### src/rtl/mem_port_arbiter.sv
// mem_port_arbiter
//
// Shares the unified instruction/data memory of the multicycle MIPS core between
// the CPU memory interface (port 0) and the program loader/DMA port (port 1).
// One request is latched in IDLE, issued to memory in ACCESS, and for reads the
// data is returned in RESP with a one-cycle rvalid strobe.
//
// Build option: define ARB_ROUND_ROBIN_EN for round-robin contention handling;
// otherwise port 0 wins contention (fixed priority). The port 1 lock rule applies
// in both builds.
//
// Ports:
//   clk, rst                      clock, asynchronous active-high reset
//   req0/1, we0/1, addr0/1,
//   wdata0/1                      requests, held stable until the matching gnt
//   lock1                         port 1 burst lock, sampled when port 1 wins
//   gnt0/1                        pulse in the cycle the access is on the memory
//   rvalid0/1, rdata0/1           read response strobe and data (data held)
//   mem_addr, mem_we, mem_wdata   memory command (synchronous-read memory)
//   mem_rdata                     memory read data, one cycle after mem_addr
module mem_port_arbiter #(
    parameter int N  = 32,
    parameter int AW = 10
) (
    input  logic          clk,
    input  logic          rst,
    input  logic          req0,
    input  logic          req1,
    input  logic          we0,
    input  logic          we1,
    input  logic [AW-1:0] addr0,
    input  logic [AW-1:0] addr1,
    input  logic [N-1:0]  wdata0,
    input  logic [N-1:0]  wdata1,
    input  logic          lock1,
    output logic          gnt0,
    output logic          gnt1,
    output logic          rvalid0,
    output logic          rvalid1,
    output logic [N-1:0]  rdata0,
    output logic [N-1:0]  rdata1,
    output logic [AW-1:0] mem_addr,
    output logic          mem_we,
    output logic [N-1:0]  mem_wdata,
    input  logic [N-1:0]  mem_rdata
);

    typedef enum logic [1:0] {StIdle, StAccess, StResp} state_e;

    state_e       state;
    logic         win;          // latched winner id, 1 = port 1
    logic         last_winner;
    logic         lock_held;
    logic [N-1:0] rdata0_q;
    logic [N-1:0] rdata1_q;
    logic         pick1;

    // Winner selection for the request sampled in IDLE.
    always_comb begin
        pick1 = 1'b0;
        if (req0 && req1) begin
            if (last_winner && lock_held) begin
                pick1 = 1'b1;
            end else begin
`ifdef ARB_ROUND_ROBIN_EN
                pick1 = ~last_winner;
`else
                pick1 = 1'b0;
`endif
            end
        end else begin
            pick1 = req1;
        end
    end

    // mem_addr/mem_wdata double as the latched request fields, and mem_we is only
    // ever high in ACCESS, so in ACCESS it equals the latched write flag.
    always_ff @(posedge clk or posedge rst) begin
        if (rst) begin
            state       <= StIdle;
            win         <= 1'b0;
            last_winner <= 1'b1;
            lock_held   <= 1'b0;
            gnt0        <= 1'b0;
            gnt1        <= 1'b0;
            rvalid0     <= 1'b0;
            rvalid1     <= 1'b0;
            mem_addr    <= '0;
            mem_we      <= 1'b0;
            mem_wdata   <= '0;
            rdata0_q    <= '0;
            rdata1_q    <= '0;
        end else begin
            gnt0    <= 1'b0;
            gnt1    <= 1'b0;
            rvalid0 <= 1'b0;
            rvalid1 <= 1'b0;
            mem_we  <= 1'b0;
            case (state)
                StIdle: begin
                    if (req0 || req1) begin
                        win         <= pick1;
                        last_winner <= pick1;
                        lock_held   <= pick1 & lock1;
                        mem_addr    <= pick1 ? addr1 : addr0;
                        mem_wdata   <= pick1 ? wdata1 : wdata0;
                        mem_we      <= pick1 ? we1 : we0;
                        gnt0        <= ~pick1;
                        gnt1        <= pick1;
                        state       <= StAccess;
                    end
                end
                StAccess: begin
                    if (mem_we) begin
                        state <= StIdle;
                    end else begin
                        rvalid0 <= ~win;
                        rvalid1 <= win;
                        state   <= StResp;
                    end
                end
                StResp: begin
                    if (win) begin
                        rdata1_q <= mem_rdata;
                    end else begin
                        rdata0_q <= mem_rdata;
                    end
                    state <= StIdle;
                end
                default: state <= StIdle;
            endcase
        end
    end

    // The memory output register already holds the read word during RESP, so it is
    // forwarded in the rvalid cycle and the local copy holds it from then on.
    assign rdata0 = rvalid0 ? mem_rdata : rdata0_q;
    assign rdata1 = rvalid1 ? mem_rdata : rdata1_q;

endmodule

### config.mk
export PLATFORM = asap7
export DESIGN_NAME = mem_port_arbiter
export DESIGN_NICKNAME = d
export VERILOG_FILES = /design/src/rtl/mem_port_arbiter.sv
export SDC_FILE = /design/constraint.sdc
export NUM_CORES = 1
export LEC_CHECK = 0
export BUFFER_PORTS_ARGS = -buffer_cell BUFx2_ASAP7_75t_R
export CORE_ASPECT_RATIO = 0.8
export CORE_MARGIN = 0.5
export CORE_UTILIZATION = 50
export CORNER = TC
export CTS_CLUSTER_DIAMETER = 40
export DETAILED_ROUTE_END_ITERATION = 7
export HOLD_SLACK_MARGIN = 2.0
export PLACE_DENSITY = 0.88
export SYNTH_ARGS = -nofsm -noshare
export SYNTH_HDL_FRONTEND = slang
export SYNTH_SLANG_ARGS = --single-unit
### constraint.sdc
# times in ps, capacitances in fF
create_clock -name clk -period 1670 [get_ports clk]
set_input_delay 334 -clock clk [delete_from_list [all_inputs] [get_ports clk]]
set_output_delay 334 -clock clk [all_outputs]
set_load 5 [all_outputs]
==> summary.txt, run 1 <==
Drt
  – Wl on M2: 692 µm
  – Drt initial violations: 215
  – Antenna-violating nets left: 0
  – DRC violations left: 0
  – Pre-antenna DRT Iters: 4
  – Drt total wl: 2066 µm
  – M4 wire length: 292 µm
  – WL M3: 945 µm
  – Via count: 7191
  – Post-DR vias/cell: 7.022
  – Avg WL per Cell: 2.018 µm

Worst setup path
  – Max incr delay on CP: 29 ps
  – Worst Path Max Fanout: 4
  – Cell mode on critical path: BUFx2
  – CP arrival: 411 ps
  – Worst r2r path cells: 7
  – Worst setup EP type: primary output
  – Critical path class: input pin to primary output
  – Reg2reg start: state[0]$_DFFE_PP0P_
  – Terminus of the critical flop-to-flop path: mem_wdata[7]$_DFFE_PP0P_
  – Slowest cell on crit path: BUFx2
  – R2R Setup Slk: 1206 ps
  – WP data required: 1336 ps
  – CP cell instances: BUFx2, OA21x2, BUFx2
  – Worst setup SP type: input pin

Power
  – Maximum vdd drop: 2.088 mV
  – Power density over cell area: 5194 mW/mm²
  – Total power: 594.1 µW
  – Leakage Power: 0.07775 µW

STA
  – RSZ-0062 raised after global routing: false
  – Fin. max-slew vios: 0
  – Final hold violation count: 0
  – Least-Margin Pin Slew: 265.7 ps
  – Final setup TNS: 0 ps
  – Final min period: 744.7 ps
  – Slew HR: 0.1698
  – Setup violations, final: 0
  – Clk_skew: 4.565 ps
  – Max Freq: 1.343 GHz
  – Setup ws final: 925.3 ps
  – Tcrit/Tclk final: 0.4459

Clocking
  – CTS Hold Bufs: 0
  – Clock buffer count from CTS: 17
  – H-tree depth: 4
  – CTS Sinks: 116
  – Reg clk slew, reported paths: 14 ps
  – CTS tree: built
  – # resized after CTS: 0
  – CTS root buf: BUFx4
  – Clk Latency, worst-skew pair: 82 ps
  – # Post-CTS Setup Buffers: 0
  – Clock buffer depth: 2

GRT
  – GRT Resource Usage Total: 0.1247
  – Grt ovf: 0
  – First-pass GRT wire length: 3223 µm
  – Pin count of the biggest net entering global routing: 68
  – Vias in the first global route: 6604

Logic synthesis
  – Area share of fa/ha/maj cells after synthesis: 0
  – Synthesized netlist cell count: 604
  – Top cell type's share of synthesized area: 0.4974
  – Largest family of logic cells by synthesized area: compound AO/OA/AOI/OAI gates
  – Xor/xnor cell area share of the yosys netlist: 0
  – Synth top area cells: DFFASRHQNx1 (50%), AO222x2 (8.3%), OA21x2 (7.9%)
  – Simple logic cell fraction of the synthesized area: 0.1475
  – Dominant cell type by area after synthesis: DFFASRHQNx1
  – Mapped Avg Cell Area: 0.1464 µm²
  – Seq/Total Area, Yosys: 0.4974
  – Top_reg_cell synth: DFFASRHQNx1
  – Post-synthesis compound-gate area fraction: 0.2411
  – Yosys reg bits: 116
  – Synth warn: 1
  – Asr flop ratio synth: 1.000
  – Distinct cells, synth: 23
  – Post-Syn Area: 88.40 µm²
  – Commonest cells post-synth: DFFASRHQNx1 (116), INVx1 (115), OA21x2 (68)
  – Most numerous cell in the Yosys netlist: DFFASRHQNx1

Placed design
  – Placement Setup Slack: 924.7 ps
  – # port buffers: 233
  – DP Wirelength: 1404 µm
  – Placer Congestion: 0.5694

Die
  – Die H: 12.89 µm
  – I/O pin count: 234
  – Die Wd: 15.87 µm
  – Core area: 171.8 µm²
  – Total die area: 204.5 µm²
  – Row count: 43
  – Starting Density: 0.5146

Finish
  – Share of cells above drive strength 1: 0.4510
  – Area Overhead vs Synth: 29.41%
  – Final design utilization: 0.6659
  – Fin nets: 1048
  – Diode count: 0

Flow run
  – Max Cap Viol: 0

Hold path
  – Hold depth: 1
  – Hold EP: rdata0_q[18]$_DFFE_PP0P_
  – Worst Hold Launch: rdata0_q[18]$_DFFE_PP0P_
  – HP Class: flop to flop

Outcome
  – Status: completed
==> sequential cells by signal, indices dropped and copies added, names as in the netlist, 2 cells and up <==
name	count
mem_addr	10
mem_wdata	32
rdata0_q	32
rdata1_q	32
state	2
==> kinds of logic after synthesis <==
| family | count (synthesis) |
|---|---|
| other | 1 |
| AND/OR/NAND/NOR | 137 |
| AO/OA/AOI/OAI | 178 |
| buffers and inverters | 172 |
| flip-flops | 116 |
==> layout make-up <==
type                    count  area (µm²)
flip-flops and latches    116       43.97
fillers                   879       57.39
tie cells                 116       5.074
well taps                  86       2.508
repair buffers            241       17.69
clock buffers              28       5.190
clock inverters             4      0.3208
multi-input cells         315       34.35
inverters                 118       5.293
==> how the worst max path moves through the flow <==
stage / depth (start not counted) / slack, ps / to / startpoint
after global routing: 3 / 923 / rdata0[30] / mem_rdata[30]
after detailed placement: 3 / 925 / rdata0[30] / mem_rdata[30]
final: 3 / 925 / rdata0[30] / mem_rdata[30]
after CTS: 3 / 925 / rdata0[30] / mem_rdata[30]
after floorplan: 1 / 894 / last_winner$_DFFE_PP1P_ / rst
after global placement: 3 / 925 / rdata0[30] / mem_rdata[30]
==> worst max-delay path, delay by kind of cell <==
family                 cells  cell delay (ps)
AOI/OAI and AO/OA          1               26
buffers and inverters      2               49
==> metal layers <==
metal / global-route usage / up-vias / part of all wire
M7: 0 / - / 0
M5: 0.04839 / 0 / 0.066
M6: 0 / 0 / 0
M2: 0.2953 / 3773 / 0.33
M3: 0.2271 / 627 / 0.46
M1: - / 2615 / -
M4: 0.05008 / 176 / 0.14
==> where the power goes <==
group          total [µW]  leakage [µW]  switching (µW)  internal [µW]
Sequential            160        0.0209            18.8            141
Clock                98.2       0.00798            34.4           63.9
Combinational         336        0.0488             199            137
Total                 594        0.0778             252            342
==> placed cells by master, fill, tap and decap left out, types with 2 or more instances in the layout <==
| cell type | count |
|---|---|
| BUFx2 | 236 |
| DFFASRHQNx1 | 116 |
| TIEHIx1 | 116 |
| INVx1 | 114 |
| OA21x2 | 68 |
| AO222x2 | 42 |
| AOI21x1 | 34 |
| AND2x2 | 34 |
| OR4x1 | 32 |
| AND4x1 | 32 |
| AO21x1 | 32 |
| NAND2x1 | 32 |
| BUFx10 | 23 |
| BUFx3 | 8 |
| INVx3 | 5 |
| INVx4 | 3 |
| AND3x1 | 3 |
| OR3x1 | 2 |
==> through the flow <==
stage,area [µm²],hold WS (ps),cells
4_1_cts,114.4,58.87,1024
6_report,114.4,58.19,1024
5_1_grt,114.4,59.93,1024
3_3_place_gp,108.9,58.37,992
2_1_floorplan,93.43,56.94,719
3_5_place_dp,108.9,59.13,992
Power figures use the tool's default switching activity.
==> inputs of run 2 (changes only) <==
==> constraint.sdc (replaced) <==
# times in ps, capacitances in fF
create_clock -name clk -period 740 [get_ports clk]
set_input_delay 148 -clock clk [delete_from_list [all_inputs] [get_ports clk]]
set_output_delay 148 -clock clk [all_outputs]
set_load 5 [all_outputs]
==> run 2 against run 1 <==
Compared with the run above:
- first-iteration DRC count up 1.9%
- worst setup slack lost 740 ps
- critical endpoint is now rdata1[3]
- critical path depth increased by 1
- hold slack lost 0.11 ps
- count of clock-buffer cells in the layout down 3
==> summary.txt, run 2 (same netlist as run 1, synthesis figures left out) <==
Outcome
  – Status: completed

Clocking
  – CTS root buf: BUFx4
  – CTS tree: built
  – # resized after CTS: 0
  – Clock buffer depth: 2
  – H-tree depth: 4
  – Clock buffer count from CTS: 17
  – Clk Latency, worst-skew pair: 82 ps
  – # Post-CTS Setup Buffers: 0
  – CTS Hold Bufs: 0
  – Reg clk slew, reported paths: 14 ps
  – CTS Sinks: 116

Power
  – Cell internal pwr: 755.4 µW
  – Clock power share: 0.154
  – Total power: 1319 µW
  – Leakage Power: 0.07699 µW
  – Logic gate share of total power: 0.568
  – Sequential share of power: 0.279
  – Net Sw Power: 563.5 µW
  – Power density over cell area: 11570 mW/mm²
  – Switching share of power: 0.4272
  – Maximum vdd drop: 4.461 mV

Die
  – Die Wd: 15.87 µm
  – Total die area: 204.5 µm²
  – Row count: 43
  – Die H: 12.89 µm
  – Core area: 171.8 µm²
  – Starting Density: 0.5146
  – I/O pin count: 234

Worst setup path
  – Worst setup SP type: flop
  – Slowest cell on crit path: DFFASRHQNx1
  – Buf+Inv Stages, Crit Path: 3
  – Worst setup EP type: primary output
  – WP depth: 4
  – Max incr delay on CP: 152 ps
  – R2R Setup Slk: 338 ps
  – Terminus of the critical flop-to-flop path: mem_wdata[16]$_DFFE_PP0P_
  – Critical path class: flop to primary output
  – CP cell instances: INVx1, BUFx3, AO21x1, BUFx2
  – WP data required: 592 ps
  – CP arrival: 407 ps
  – Worst Path Max Fanout: 33
  – Worst r2r path cells: 6
  – Reg2reg start: state[1]$_DFFE_PP0P_
  – CP delay by family, top: flip-flops

Finish
  – Diode count: 0
  – Top Registers: mem_wdata (32), rdata0_q (32), rdata1_q (32)
  – Most common cell after layout, fill and taps aside: BUFx2
  – # fillers: 905
  – Area Overhead vs Synth: 28.94%
  – Commonest cells after routing, fill and taps aside: BUFx2 (236), DFFASRHQNx1 (116), TIEHIx1 (116), INVx1 (114), OA21x2 (68)
  – Fin nets: 1048
  – Share of cells above drive strength 1: 0.4510

GRT
  – Vias in the first global route: 6461
  – GRT Resource Usage Total: 0.1184
  – First-pass GRT wire length: 3092 µm
  – Pin count of the biggest net entering global routing: 73
  – Grt ovf: 0

Drt
  – Drt total wl: 1977 µm
  – Drt initial violations: 219
  – Pre-antenna DRT Iters: 4
  – Via count: 7130
  – Antenna-violating nets left: 0
  – Avg WL per Cell: 1.931 µm
  – Post-DR vias/cell: 6.963
  – DRC violations left: 0
  – M4 wire length: 270 µm
  – Wl on M2: 672 µm
  – WL M3: 896 µm

Hold path
  – Worst Hold Launch: rdata0_q[30]$_DFFE_PP0P_
  – Hold EP: rdata0_q[30]$_DFFE_PP0P_
  – HP Class: flop to flop
  – Hold depth: 1

STA
  – RSZ-0062 raised after global routing: false
  – Max Freq: 1.801 GHz
  – Final min period: 555.4 ps
  – Slew HR: 0.2314
  – Fin. max-slew vios: 0
  – Setup violations, final: 0
  – Clk_skew: 4.246 ps
  – Final setup TNS: 0 ps
  – Tcrit/Tclk final: 0.7505
  – Final hold violation count: 0
  – Least-Margin Pin Slew: 246.0 ps

Flow run
  – Max Cap Viol: 0

Placed design
  – DP Wirelength: 1384 µm
  – # port buffers: 233
  – Placer Congestion: 0.5632
run 2: changes by cell type in the layout (fill, tap and decap cells not counted):
cell / delta
INVx4: -1
INVx3: +4
BUFx8: +2
BUFx3: -1
BUFx10: -5
BUFx6f: +1
run 2: metal layers:
metal / global-route usage / vias up / share of wire
M1: - / 2615 / -
M2: 0.2808 / 3732 / 0.34
M3: 0.2158 / 603 / 0.45
M4: 0.04657 / 180 / 0.14
M5: 0.04656 / 0 / 0.070
M6: 0 / 0 / 0
M7: 0 / - / 0
run 2: per-stage QoR:
stage / util / hold slack [ps] / setup WS, ps / area (µm²) / cells
floorplan: - / 56.94 / 150.1 / 93.43 / 719
finish: 0.6636 / 58.08 / 184.6 / 114.0 / 1024
CTS: 0.6636 / 58.74 / 192.2 / 114.0 / 1024
global route: 0.6636 / 59.61 / 168.0 / 114.0 / 1024
detailed placement: 0.6342 / 59.04 / 278.7 / 108.9 / 992
global placement: 0.6342 / 58.57 / 280.6 / 108.9 / 992
run 2: power by group through the flow:
stage	registers, µW	logic [µW]	clock network [µW]
after floorplan	365	605	0
final	367	749	203
after global routing	372	776	211
after detailed placement	371	749	0
after CTS	368	750	204
after global placement	369	744	0
run 2: cell type report:
| cell class | instances | area (µm²) | share of cell area |
|---|---|---|---|
| clock buffer | 25 | 4.520 | 0.03965 |
| sequential | 116 | 43.97 | 0.3858 |
| tap | 86 | 2.508 | 0.02200 |
| timing repair buffer | 241 | 17.74 | 0.1557 |
| clock inverter | 7 | 0.5249 | 0.004605 |
| multi-input combinational | 315 | 34.35 | 0.3014 |
| inverter | 118 | 5.293 | 0.04643 |
| tie | 116 | 5.074 | 0.04451 |
run 2: worst max path at each step:
| stage | startpoint | end |
|---|---|---|
| floorplan | rst | last_winner$_DFFE_PP1P_ |
| global placement | req0 | mem_wdata[13]$_DFFE_PP0P_ |
| detailed placement | req0 | mem_wdata[16]$_DFFE_PP0P_ |
| CTS | rvalid1$_DFF_PP0_ | rdata1[7] |
| global route | rvalid1$_DFF_PP0_ | rdata1[3] |
| finish | rvalid1$_DFF_PP0_ | rdata1[3] |
